--- config.mk ---
export PLATFORM = asap7
export DESIGN_NAME = gnrc_addr_burst_gen
export DESIGN_NICKNAME = d
export VERILOG_FILES = /design/src/rtl/gnrc_addr_pkg.sv /design/src/rtl/gnrc_addr_region_lut.sv /design/src/rtl/gnrc_addr_burst_gen.sv
export SDC_FILE = /design/constraint.sdc
export NUM_CORES = 1
export LEC_CHECK = 0
export ABC_AREA = 1
export BUFFER_PORTS_ARGS = -buffer_cell BUFx2_ASAP7_75t_R
export CAP_MARGIN = 15
export CORE_MARGIN = 1.5
export CORE_UTILIZATION = 40
export CORNER = TC
export DETAILED_ROUTE_END_ITERATION = 7
export GPL_TIMING_DRIVEN = 0
export PLACE_DENSITY = 0.64
export SKIP_LAST_GASP = 1
export SYNTH_ARGS = -nofsm -noshare
export SYNTH_HDL_FRONTEND = slang
export SYNTH_HIERARCHICAL = 1
export SYNTH_MINIMUM_KEEP_SIZE = 0
export SYNTH_SLANG_ARGS = --single-unit
--- constraint.sdc ---
# times in ps, capacitances in fF
create_clock -name clk_i -period 795 [get_ports clk_i]
set_input_delay 159 -clock clk_i [delete_from_list [all_inputs] [get_ports clk_i]]
set_output_delay 159 -clock clk_i [all_outputs]
set_load 1 [all_outputs]
--- src/rtl/gnrc_addr_pkg.sv ---
`default_nettype none
// ============================================================================
// Module      : gnrc_addr_pkg
// Description : Shared types and helpers for the generic address map blocks.
//               Holds the region-bound rules (NAPOT / TOR) so the decoder and
//               the burst generator elaborate identical regions from one MAP.
// Revision    : 1.0 - initial release
// ============================================================================
package gnrc_addr_pkg;

    // Widest address the elaboration-time helpers handle.
    localparam int MAX_AW = 64;

    // One spare bit above the widest address so carries stay visible.
    typedef logic [MAX_AW:0]   addr_ext_t;
    typedef logic [MAX_AW-1:0] map_word_t;

    typedef enum logic [1:0] {
        ST_IDLE  = 2'd0,
        ST_BURST = 2'd1,
        ST_ERR   = 2'd2
    } burst_state_e;

    // Lowest set bit of vec within the low 'width' bits; 'width' if none set.
    function automatic int find_first_one(input map_word_t vec, input int width);
        find_first_one = width;
        for (int i = MAX_AW - 1; i >= 0; i--) begin
            if ((i < width) && vec[i]) begin
                find_first_one = i;
            end
        end
    endfunction

    // 2^aw - 1 in the extended width.
    function automatic addr_ext_t width_mask(input int aw);
        width_mask = (addr_ext_t'(1) << aw) - addr_ext_t'(1);
    endfunction

    // First address of region k.
    function automatic addr_ext_t region_base(input map_word_t map_cur,
                                              input map_word_t map_prev,
                                              input int        k,
                                              input bit        napot,
                                              input int        aw);
        addr_ext_t m;
        int        w;
        m = addr_ext_t'(map_cur) & width_mask(aw);
        if (napot) begin
            // The first zero marks the size; everything at and below it is offset.
            w = find_first_one(~map_cur, aw);
            if (w >= aw) begin
                region_base = '0;
            end else begin
                region_base = m & ~((addr_ext_t'(1) << (w + 1)) - addr_ext_t'(1));
            end
        end else if (k == 0) begin
            region_base = '0;
        end else begin
            region_base = addr_ext_t'(map_prev) & width_mask(aw);
        end
    endfunction

    // Last (inclusive) address of region k.
    function automatic addr_ext_t region_last(input map_word_t map_cur,
                                              input int        k,
                                              input int        nr,
                                              input bit        napot,
                                              input int        aw);
        addr_ext_t m;
        int        w;
        m = addr_ext_t'(map_cur) & width_mask(aw);
        if (napot) begin
            w = find_first_one(~map_cur, aw);
            if (w >= aw) begin
                region_last = width_mask(aw);
            end else begin
                region_last = m | (addr_ext_t'(1) << w);
            end
        end else if (k >= nr) begin
            region_last = width_mask(aw);
        end else if (m == '0) begin
            region_last = '0;
        end else begin
            region_last = m - addr_ext_t'(1);
        end
    endfunction

    // Index is addressable and its TOR region is non-empty.
    function automatic bit region_valid(input map_word_t map_cur,
                                        input map_word_t map_prev,
                                        input int        k,
                                        input int        nr,
                                        input bit        napot,
                                        input int        aw);
        if (napot) begin
            return k < nr;
        end
        if (k > nr) begin
            return 1'b0;
        end
        if ((k < nr) && ((addr_ext_t'(map_cur) & width_mask(aw)) == '0)) begin
            return 1'b0;
        end
        return region_base(map_cur, map_prev, k, napot, aw)
               <= region_last(map_cur, k, nr, napot, aw);
    endfunction

endpackage
`default_nettype wire

--- src/rtl/gnrc_addr_region_lut.sv ---
`default_nettype none
// ============================================================================
// Module      : gnrc_addr_region_lut
// Description : Combinational region table. Maps a region index to its base,
//               inclusive last address and a valid flag; all entries are
//               elaborated as constants from MAP / NAPOT.
// Revision    : 1.0 - initial release
// ============================================================================
module gnrc_addr_region_lut
    import gnrc_addr_pkg::*;
#(
    parameter int                     AW    = 32,
    parameter int                     NR    = 1,
    parameter int                     NAPOT = 1,
    parameter logic [NR-1:0][AW-1:0]  MAP   = '0,
    parameter int                     CW    = 1
) (
    input  logic [CW-1:0] i_idx,
    output logic [AW:0]   o_base,
    output logic [AW:0]   o_last,
    output logic          o_idx_valid
);

    // TOR has one extra region above the last rule.
    localparam int NE = NR + ((NAPOT == 0) ? 1 : 0);

    // MAP entry k zero-extended; out-of-range k reads as zero.
    function automatic map_word_t map_at(input int k);
        map_at = '0;
        for (int j = 0; j < NR; j++) begin
            if (j == k) begin
                map_at = map_word_t'(MAP[j]);
            end
        end
    endfunction

    logic [AW:0] w_base_tab [NE];
    logic [AW:0] w_last_tab [NE];
    logic        w_ok_tab   [NE];

    for (genvar k = 0; k < NE; k++) begin : g_region
        localparam addr_ext_t c_base = region_base(map_at(k), map_at(k - 1), k, NAPOT != 0, AW);
        localparam addr_ext_t c_last = region_last(map_at(k), k, NR, NAPOT != 0, AW);
        localparam bit        c_ok   = region_valid(map_at(k), map_at(k - 1), k, NR, NAPOT != 0, AW);
        assign w_base_tab[k] = c_base[AW:0];
        assign w_last_tab[k] = c_last[AW:0];
        assign w_ok_tab[k]   = c_ok;
    end

    // Select the entry for i_idx; indices past the table read as invalid.
    always_comb begin
        o_base      = '0;
        o_last      = '0;
        o_idx_valid = 1'b0;
        for (int k = 0; k < NE; k++) begin
            if (i_idx == CW'(k)) begin
                o_base      = w_base_tab[k];
                o_last      = w_last_tab[k];
                o_idx_valid = w_ok_tab[k];
            end
        end
    end

endmodule
`default_nettype wire

--- src/rtl/gnrc_addr_burst_gen.sv ---
`default_nettype none
// ============================================================================
// Module      : gnrc_addr_burst_gen
// Description : Turns (region, offset, len, wrap) commands into a valid/ready
//               stream of absolute addresses inside the selected region, with
//               optional wrap to the region base and an error beat for
//               illegal indices or out-of-region accesses. AW <= 64.
// Revision    : 1.0 - initial release
// ============================================================================
module gnrc_addr_burst_gen
    import gnrc_addr_pkg::*;
#(
    parameter int                     AW    = 32,
    parameter int                     NR    = 1,
    parameter int                     NAPOT = 1,
    parameter logic [NR-1:0][AW-1:0]  MAP   = '0,
    parameter int                     LW    = 8,
    localparam int                    CW    = ((NR + ((NAPOT == 0) ? 1 : 0)) > 1) ?
                                              $clog2(NR + ((NAPOT == 0) ? 1 : 0)) : 1
) (
    input  logic          clk_i,
    input  logic          rst_ni,
    input  logic          req_valid_i,
    output logic          req_ready_o,
    input  logic [CW-1:0] req_idx_i,
    input  logic [AW-1:0] req_offset_i,
    input  logic [LW-1:0] req_len_i,
    input  logic          req_wrap_i,
    output logic          addr_valid_o,
    input  logic          addr_ready_i,
    output logic [AW-1:0] addr_o,
    output logic          addr_last_o,
    output logic          addr_err_o
);

    burst_state_e state_q, state_d;
    logic [AW:0]   addr_q, addr_d;
    logic [LW-1:0] rem_q, rem_d;
    logic [AW:0]   base_q, base_d;
    logic [AW:0]   last_q, last_d;
    logic          wrap_q, wrap_d;
    logic          valid_q, valid_d;
    logic          last_beat_q, last_beat_d;
    logic          err_q, err_d;

    logic [AW:0]   w_lut_base;
    logic [AW:0]   w_lut_last;
    logic          w_lut_ok;
    logic [AW:0]   w_start;
    logic [AW:0]   w_next;
    logic          w_hs;

    gnrc_addr_region_lut #(
        .AW    (AW),
        .NR    (NR),
        .NAPOT (NAPOT),
        .MAP   (MAP),
        .CW    (CW)
    ) u_region_lut (
        .i_idx       (req_idx_i),
        .o_base      (w_lut_base),
        .o_last      (w_lut_last),
        .o_idx_valid (w_lut_ok)
    );

    // Extended-width sums: base + offset and addr + 1 can exceed 2^AW-1 visibly.
    assign w_start = w_lut_base + {1'b0, req_offset_i};
    assign w_next  = addr_q + (AW + 1)'(1);
    assign w_hs    = valid_q & addr_ready_i;

    assign req_ready_o  = (state_q == ST_IDLE);
    assign addr_valid_o = valid_q;
    assign addr_o       = addr_q[AW-1:0];
    assign addr_last_o  = last_beat_q;
    assign addr_err_o   = err_q;

    // Next-state logic: command accept, beat advance with wrap/truncate, retire.
    always_comb begin
        state_d     = state_q;
        addr_d      = addr_q;
        rem_d       = rem_q;
        base_d      = base_q;
        last_d      = last_q;
        wrap_d      = wrap_q;
        valid_d     = valid_q;
        last_beat_d = last_beat_q;
        err_d       = err_q;
        case (state_q)
            ST_IDLE: begin
                if (req_valid_i) begin
                    valid_d = 1'b1;
                    if (!w_lut_ok || (w_start > w_lut_last)) begin
                        state_d     = ST_ERR;
                        addr_d      = '0;
                        rem_d       = '0;
                        last_beat_d = 1'b1;
                        err_d       = 1'b1;
                    end else begin
                        state_d     = ST_BURST;
                        addr_d      = w_start;
                        rem_d       = req_len_i;
                        last_beat_d = (req_len_i == '0);
                        err_d       = 1'b0;
                        base_d      = w_lut_base;
                        last_d      = w_lut_last;
                        wrap_d      = req_wrap_i;
                    end
                end
            end
            ST_BURST: begin
                if (w_hs) begin
                    if (rem_q == '0) begin
                        state_d     = ST_IDLE;
                        valid_d     = 1'b0;
                        last_beat_d = 1'b0;
                    end else if ((w_next > last_q) && !wrap_q) begin
                        // Ran off the region end: replace the rest with one error beat.
                        state_d     = ST_ERR;
                        addr_d      = '0;
                        rem_d       = '0;
                        last_beat_d = 1'b1;
                        err_d       = 1'b1;
                    end else begin
                        addr_d      = (w_next > last_q) ? base_q : w_next;
                        rem_d       = rem_q - LW'(1);
                        last_beat_d = (rem_q == LW'(1));
                    end
                end
            end
            ST_ERR: begin
                if (w_hs) begin
                    state_d     = ST_IDLE;
                    valid_d     = 1'b0;
                    last_beat_d = 1'b0;
                    err_d       = 1'b0;
                end
            end
            default: begin
                state_d     = ST_IDLE;
                valid_d     = 1'b0;
                last_beat_d = 1'b0;
                err_d       = 1'b0;
            end
        endcase
    end

    // State and registered outputs; async reset drops valid immediately.
    always_ff @(posedge clk_i or negedge rst_ni) begin
        if (!rst_ni) begin
            state_q     <= ST_IDLE;
            addr_q      <= '0;
            rem_q       <= '0;
            base_q      <= '0;
            last_q      <= '0;
            wrap_q      <= 1'b0;
            valid_q     <= 1'b0;
            last_beat_q <= 1'b0;
            err_q       <= 1'b0;
        end else begin
            state_q     <= state_d;
            addr_q      <= addr_d;
            rem_q       <= rem_d;
            base_q      <= base_d;
            last_q      <= last_d;
            wrap_q      <= wrap_d;
            valid_q     <= valid_d;
            last_beat_q <= last_beat_d;
            err_q       <= err_d;
        end
    end

endmodule
`default_nettype wire

==> metrics.csv, run 1 <==
stage,metric,value,unit
outcome,status,completed,
clock_tree,CTS root buffer,BUFx8,
critical_path,CP Data Arrival Time,738,ps
place,placed insts,2218,
pwr,PwrDens,7690,nW/um^2
synth,cell area after synthesis,203,sq um
floorplan,die span in x,25.5,um
clock_tree,worst skew pair latency,81,ps
synth,"Avg Cell Area, Syn",0.113,sq um
route,post-detailed-routing wire length,4830,um
timing,worst relative slew slack,0.609,
clock_tree,H-tree Lvls,4,
synth,Post-Synthesis Cells,1793,
route,Starting DRT DRC Count,162,
timing,Fmax,1.47,GHz
critical_path,CP max FO,10,
place,placer congestion estimate,0.591,
clock_tree,cts hold-fix bufs,0,
pwr,leak pwr,163,nW
synth,synth unique cells,40,
clock_tree,CTS Sinks,113,
clock_tree,TritonCTS clock tree,done,
grt,largest net degree at the start of global routing,41,
final_layout,n_diodes,0,
final_layout,"commonest cells after routing, fill and taps aside","NOR2x1 (251), NAND2x1 (249), AOI21x1 (234)",
floorplan,Die ar.,653,sq um
critical_path,Crit. End Element,flop,
route,Vias,14900,
timing,setup TNS,0,ps
floorplan,Die Height,25.5,um
pwr,worst vdd ir,0.00337,V
synth,Synth warnings,33,
timing,endpoints failing hold,0,
floorplan,Rows,83,
route,drt pass-1 iters,4,
final_layout,"most common cell after layout, fill and taps aside",NOR2x1,
clock_tree,Post CTS Setup Buffer Count,0,
route,routed length per instance,2.15,um
place,number of port buffers,80,
critical_path,critical path class,reg -> reg,
grt,GRT Util Overall,0.0911,
flow_run,max cap viols,0,
route,via count normalized by instance count,6.61,
grt,vias in the first global route,13600,
route,Detail Route Antenna Nets,0,
critical_path,Required @ worst endpoint,852,ps
timing,final worst-path cycle share,0.858,
place,DP Area,223,sq um
critical_path,Startpoint Class,flop,
timing,skew final,9.47,ps
final_layout,post-route cell area,230,sq um
final_layout,layout cell share with drive strength beyond 1,0.234,
final_layout,post-layout net count,2118,
floorplan,core area,505,sq um
timing,Final min period,682,ps
hold_path,Worst Hold Class,reg -> reg,
final_layout,Post-Layout Cell Count,2248,
floorplan,starting density of the core,0.403,
timing,pins over their slew limit,0,
clock_tree,"Clk pin slew, worst setup/hold paths",12,ps
timing,RSZ-0062 raised after global routing,no,
timing,final setup violation count,0,
clock_tree,post-cts sizing count,0,
synth,Seq cells post-synth,113,
timing,slew of the pin with the lowest slew margin,125,ps
final_layout,Synth-to-Final Area Change,13.0,%
synth,sequential share of the synthesized area,0.211,
grt,first-pass GRT wire length,7370,um
route,# DRC,0,
clock_tree,CTS Buffer Depth,2,
clock_tree,Num CTS Buffers,17,
grt,Overflow after GRT,0,
place,DP HPWL,4180,um
floorplan,io pins,82,
[final timing paths]
check	startpoint	endpoint	slack [ps]	depth (start not counted)
min in group asynchronous	rst_ni	last_q[27]	77	1
max in group asynchronous	rst_ni	last_q[4]	600	3
min	base_q[0]	base_q[0]	58	1
min reg2reg	base_q[0]	base_q[0]	58	1
max reg2reg	addr_q[7]	addr_q[27]	113	21
max	addr_q[7]	addr_q[27]	113	21
[sequential cells by signal, indices dropped and copies added, names as in the netlist]
register      cells
base_q           33
rem_q             8
addr_last_o       1
wrap_q            1
addr_valid_o      1
last_q           33
addr_q           33
state_q           2
addr_err_o        1
[through the flow]
stage / hold WS (ps) / total power [mW] / setup WS [ps] / util
after detailed placement: 58.8 / 1.51 / 98.8 / 0.442
after floorplan: 56.1 / 1.34 / 209 / -
after global placement: 58.6 / 1.49 / 103 / 0.439
after CTS: 58.5 / 1.76 / 107 / 0.455
after global routing: 62.0 / 1.84 / 83.0 / 0.455
final: 58.1 / 1.77 / 113 / 0.455
[worst max-delay path, stage by stage, from the launching register on]
cell and delay [ps]:
DFFASRHQNx1 73, NOR2x1 21, NAND3x1 26, NOR3x1 50, NAND2x1 68, NOR2x1 26
NAND2x1 34, NOR2x1 26, NOR2x1 27, NAND2x1 19, NAND2x1 16, NOR2x1 17
NAND3x1 25, NOR2x1 22, NAND2x1 22, NAND2x1 17, OAI21x1 21, NAND2x1 20
INVx1 35, BUFx3 45, AOI21x1 20, AOI21x1 14
[layout make-up]
class	instances	area (sq um)
flip-flops and latches	113	42.8
plain buffers	153	12.2
clock buffers	23	6.31
fillers	2693	275
multi-input cells	1288	138
clock inverters	7	0.598
tie cells	178	7.79
repair buffers	83	6.93
inverters	237	10.5
well taps	166	4.84
[cell families after synthesis]
logic type | synth area share
other | 0.000430
and+or+nand+nor | 0.314
xor gates and xnor gates | 0.0789
adders and majority gates | 0.00488
buffers and inverters | 0.111
DFF | 0.211
AOI/OAI and AO/OA | 0.279
[where the power goes]
part	switching, mW	internal, mW
Combinational	0.689	0.441
Sequential	0.0819	0.298
Clock	0.0862	0.170
Total	0.857	0.908
[routing by layer]
| layer | wire length, um | global-route usage | vias up |
|---|---|---|---|
| M1 | - | - | 5992 |
| M2 | 1920 | 0.219 | 8045 |
| M3 | 2390 | 0.186 | 736 |
| M4 | 414 | 0.0192 | 90 |
| M5 | 100 | 0.0177 | 2 |
| M6 | 0 | 0 | 2 |
| M7 | 3 | 0.000603 | - |
[cells in the mapped netlist, drive strengths merged]
library cell	instances	area [sq um]
DFFASRHQN	113	42.8
AO221	1	0.146
AND3	14	1.22
BUF	153	12.2
NOR2	253	22.2
OA22	2	0.292
AOI22	4	0.583
NOR3	25	4.14
MAJ	6	0.787
OR3	6	0.525
AND4	1	0.102
XNOR2	19	3.05
OAI21	183	21.3
AO21	59	5.16
OR4	9	0.919
AOI21	234	27.3
OR5	3	0.350
NAND2	251	22.1
OA211	1	0.117
OA21	16	1.63
AO22	1	0.131
AND2	83	7.26
INV	237	10.5
XOR2	81	13.0
OR2	5	0.437
AO32	1	0.117
TIELO	1	0.0437
NAND3	29	4.65
FA	1	0.204
TIEHI	1	0.0437
Power figures use the tool's default switching activity.
==> run 2, diff against run 1 <==
Settings changed: GPL_TIMING_DRIVEN 0 to default.
==> run 2 against run 1 <==
Net effect:
- wire length is 5.4% lower
- register-to-register slack worse by 14 ps
- highest routed layer is now M5
- core utilization is 2.3 points lower
- clock-buffer cell count is 1 lower
- critical path depth stayed put
- largest power group unchanged
- final area is 5.0% lower
- die area stayed put
- first-iteration DRC count is 37% higher
==> metrics.csv, run 2 (synthesis results as in run 1) <==
stage,metric,value,unit,change
timing,setup ws final,99.5,ps,-13.6 ps
critical_path,Startpoint Class,flop,,
clock_tree,CTS Buffer Depth,2,,unchanged
timing,Final min period,695,ps,+13.6 ps
critical_path,CP max stage delay,73,ps,about the same
pwr,Clock power frac,0.151,,+0.006
route,via count normalized by instance count,6.91,,+4.5%
pwr,Combinational Power Share,0.624,,-0.016
timing,final setup violation count,0,,unchanged
flow_run,max cap viols,0,,unchanged
route,drt pass-1 iters,4,,unchanged
clock_tree,cts hold-fix bufs,0,,unchanged
final_layout,n_diodes,0,,unchanged
clock_tree,post-cts sizing count,0,,unchanged
final_layout,layout cell share with drive strength beyond 1,0.180,,-0.0542
timing,skew final,7.10,ps,-2.37 ps
clock_tree,Post CTS Setup Buffer Count,0,,unchanged
place,Post-Place Setup Slack,120,ps,+21.3 ps
hold_path,WHS Path Cells,1,,unchanged
floorplan,Die ar.,653,sq um,unchanged
route,post-detailed-routing wire length,4570,um,-5.4%
outcome,status,completed,,
floorplan,starting density of the core,0.403,,unchanged
timing,worst relative slew slack,0.286,,-0.323
clock_tree,CTS root buffer,BUFx8,,
critical_path,RR Startpoint,addr_q[7],,
critical_path,CP max FO,44,,+34
timing,pins over their slew limit,0,,unchanged
floorplan,Die Height,25.5,um,unchanged
critical_path,reg-to-reg setup timing slack,100,ps,-14 ps
place,placer congestion estimate,0.576,,-2.5%
pwr,Psw,0.835,mW,-2.6%
critical_path,Crit path depth,21,,unchanged
pwr,leak pwr,145,nW,-11%
timing,Fmax,1.44,GHz,-2.0%
hold_path,Worst Hold Class,reg -> reg,,
place,number of port buffers,81,,+1.3%
clock_tree,CTS Sinks,113,,unchanged
timing,endpoints failing hold,0,,unchanged
critical_path,Register-to-Register Path Depth,21,,unchanged
pwr,register share of total power,0.225,,+0.010
timing,slew of the pin with the lowest slew margin,228,ps,+103 ps
critical_path,critical path class,reg -> reg,,
clock_tree,TritonCTS clock tree,done,,
final_layout,post-layout net count,1976,,-6.7%
hold_path,hold_sp,base_q[0],,
floorplan,Rows,83,,unchanged
place,DP HPWL,3790,um,-9.4%
final_layout,"commonest cells after routing, fill and taps aside","NOR2x1 (251), NAND2x1 (249), AOI21x1 (234)",,
pwr,worst vdd ir,0.00407,V,+21%
critical_path,Worst path slowest cell,DFFASRHQNx1,,
route,routed length per instance,2.17,um,+0.90%
final_layout,Synth-to-Final Area Change,7.27,%,
floorplan,die span in x,25.5,um,unchanged
critical_path,Crit path buffers/inverters,1,,-1
final_layout,Largest regs,"addr_q: 33 flops, base_q: 33 flops, last_q: 33 flops",,
timing,setup TNS,0,ps,unchanged
critical_path,CP Cell Sequence,NOR2x1 -> NAND3x1 -> NOR3x1 -> NAND2x1 -> NOR2x1 -> NAND2x1 -> NOR2x1 -> NOR2x1 -> NAND2x1 -> NAND2x1 -> NOR2x1 -> NAND3x1 -> NOR2x1 -> NAND2x1 -> NAND2x1 -> NOR2x1 -> BUFx6f -> NAND2x1 -> OAI21x1 -> AOI21x1 -> AOI21x1,,
critical_path,Required @ worst endpoint,850,ps,about the same
grt,Overflow after GRT,0,,unchanged
critical_path,crit-path leading delay family,simple AND/OR/NAND/NOR gates,,
route,Starting DRT DRC Count,222,,+37%
grt,first-pass GRT wire length,7050,um,-4.4%
timing,RSZ-0062 raised after global routing,no,,
grt,vias in the first global route,13100,,-3.7%
grt,GRT Util Overall,0.0863,,-0.00487
clock_tree,Num CTS Buffers,17,,unchanged
clock_tree,"Clk pin slew, worst setup/hold paths",12,ps,about the same
pwr,PwrDens,7820,nW/um^2,+1.8%
grt,largest net degree at the start of global routing,78,,+90%
hold_path,Hold Crit Endpoint,base_q[0],,
floorplan,core area,505,sq um,unchanged
critical_path,CP Data Arrival Time,751,ps,+12 ps
route,Detail Route Antenna Nets,0,,unchanged
final_layout,"most common cell after layout, fill and taps aside",NOR2x1,,
clock_tree,worst skew pair latency,80,ps,about the same
clock_tree,H-tree Lvls,4,,unchanged
critical_path,r2r endpoint,addr_q[32],,
route,Vias,14600,,-2.0%
timing,final worst-path cycle share,0.875,,+0.0171
floorplan,io pins,82,,unchanged
pwr,cell internal pwr,0.871,mW,-4.1%
pwr,Net Sw Frac,0.490,,+0.00406
route,# DRC,0,,unchanged
critical_path,Crit. End Element,flop,,
## run 2: metal layers
metal,track usage,up-vias,wire length (um)
M4,0.0215,66,398
M2,0.210,8145,1870
M5,0.0152,0,81
M3,0.172,642,2220
M7,0,-,0
M6,0,0,0
M1,-,5711,-
## run 2: cell type report
class / instances / area [sq um]
Tie cell: 178 / 7.79
Multi-Input combinational cell: 1288 / 138
Timing Repair Buffer: 94 / 7.41
Clock buffer: 22 / 6.07
Clock inverter: 10 / 0.904
Inverter: 237 / 10.5
Sequential cell: 113 / 42.8
Fill cell: 2637 / 287
Tap cell: 166 / 4.84
## run 2: metrics by stage
stage                     utilization  cells  power, mW  hold WS [ps]  cell area, sq um
after CTS                       0.432   2108       1.70          60.6               218
after detailed placement        0.418   2076       1.44          60.9               211
after floorplan                     -   1969       1.34          56.1               211
final                           0.432   2108       1.71          60.2               218
after global placement          0.418   2076       1.43          59.2               211
after global routing            0.432   2108       1.78          62.4               218
## run 2: worst max path at each step
stage | startpoint | to | slack, ps
finish | addr_q[7] | addr_q[32] | 100
global route | addr_q[7] | addr_q[32] | 70
CTS | addr_q[7] | addr_q[32] | 118
detailed placement | addr_q[7] | addr_q[25] | 120
global placement | addr_q[7] | addr_q[25] | 127
floorplan | addr_q[4] | addr_q[14] | 209
## run 2: power groups by stage
| stage | logic [mW] | registers, mW | clock network, mW |
|---|---|---|---|
| after detailed placement | 1.06 | 0.387 | 0 |
| after global routing | 1.12 | 0.390 | 0.266 |
| after global placement | 1.05 | 0.386 | 0 |
| after CTS | 1.06 | 0.384 | 0.260 |
| final | 1.06 | 0.384 | 0.258 |
| after floorplan | 0.968 | 0.370 | 0 |
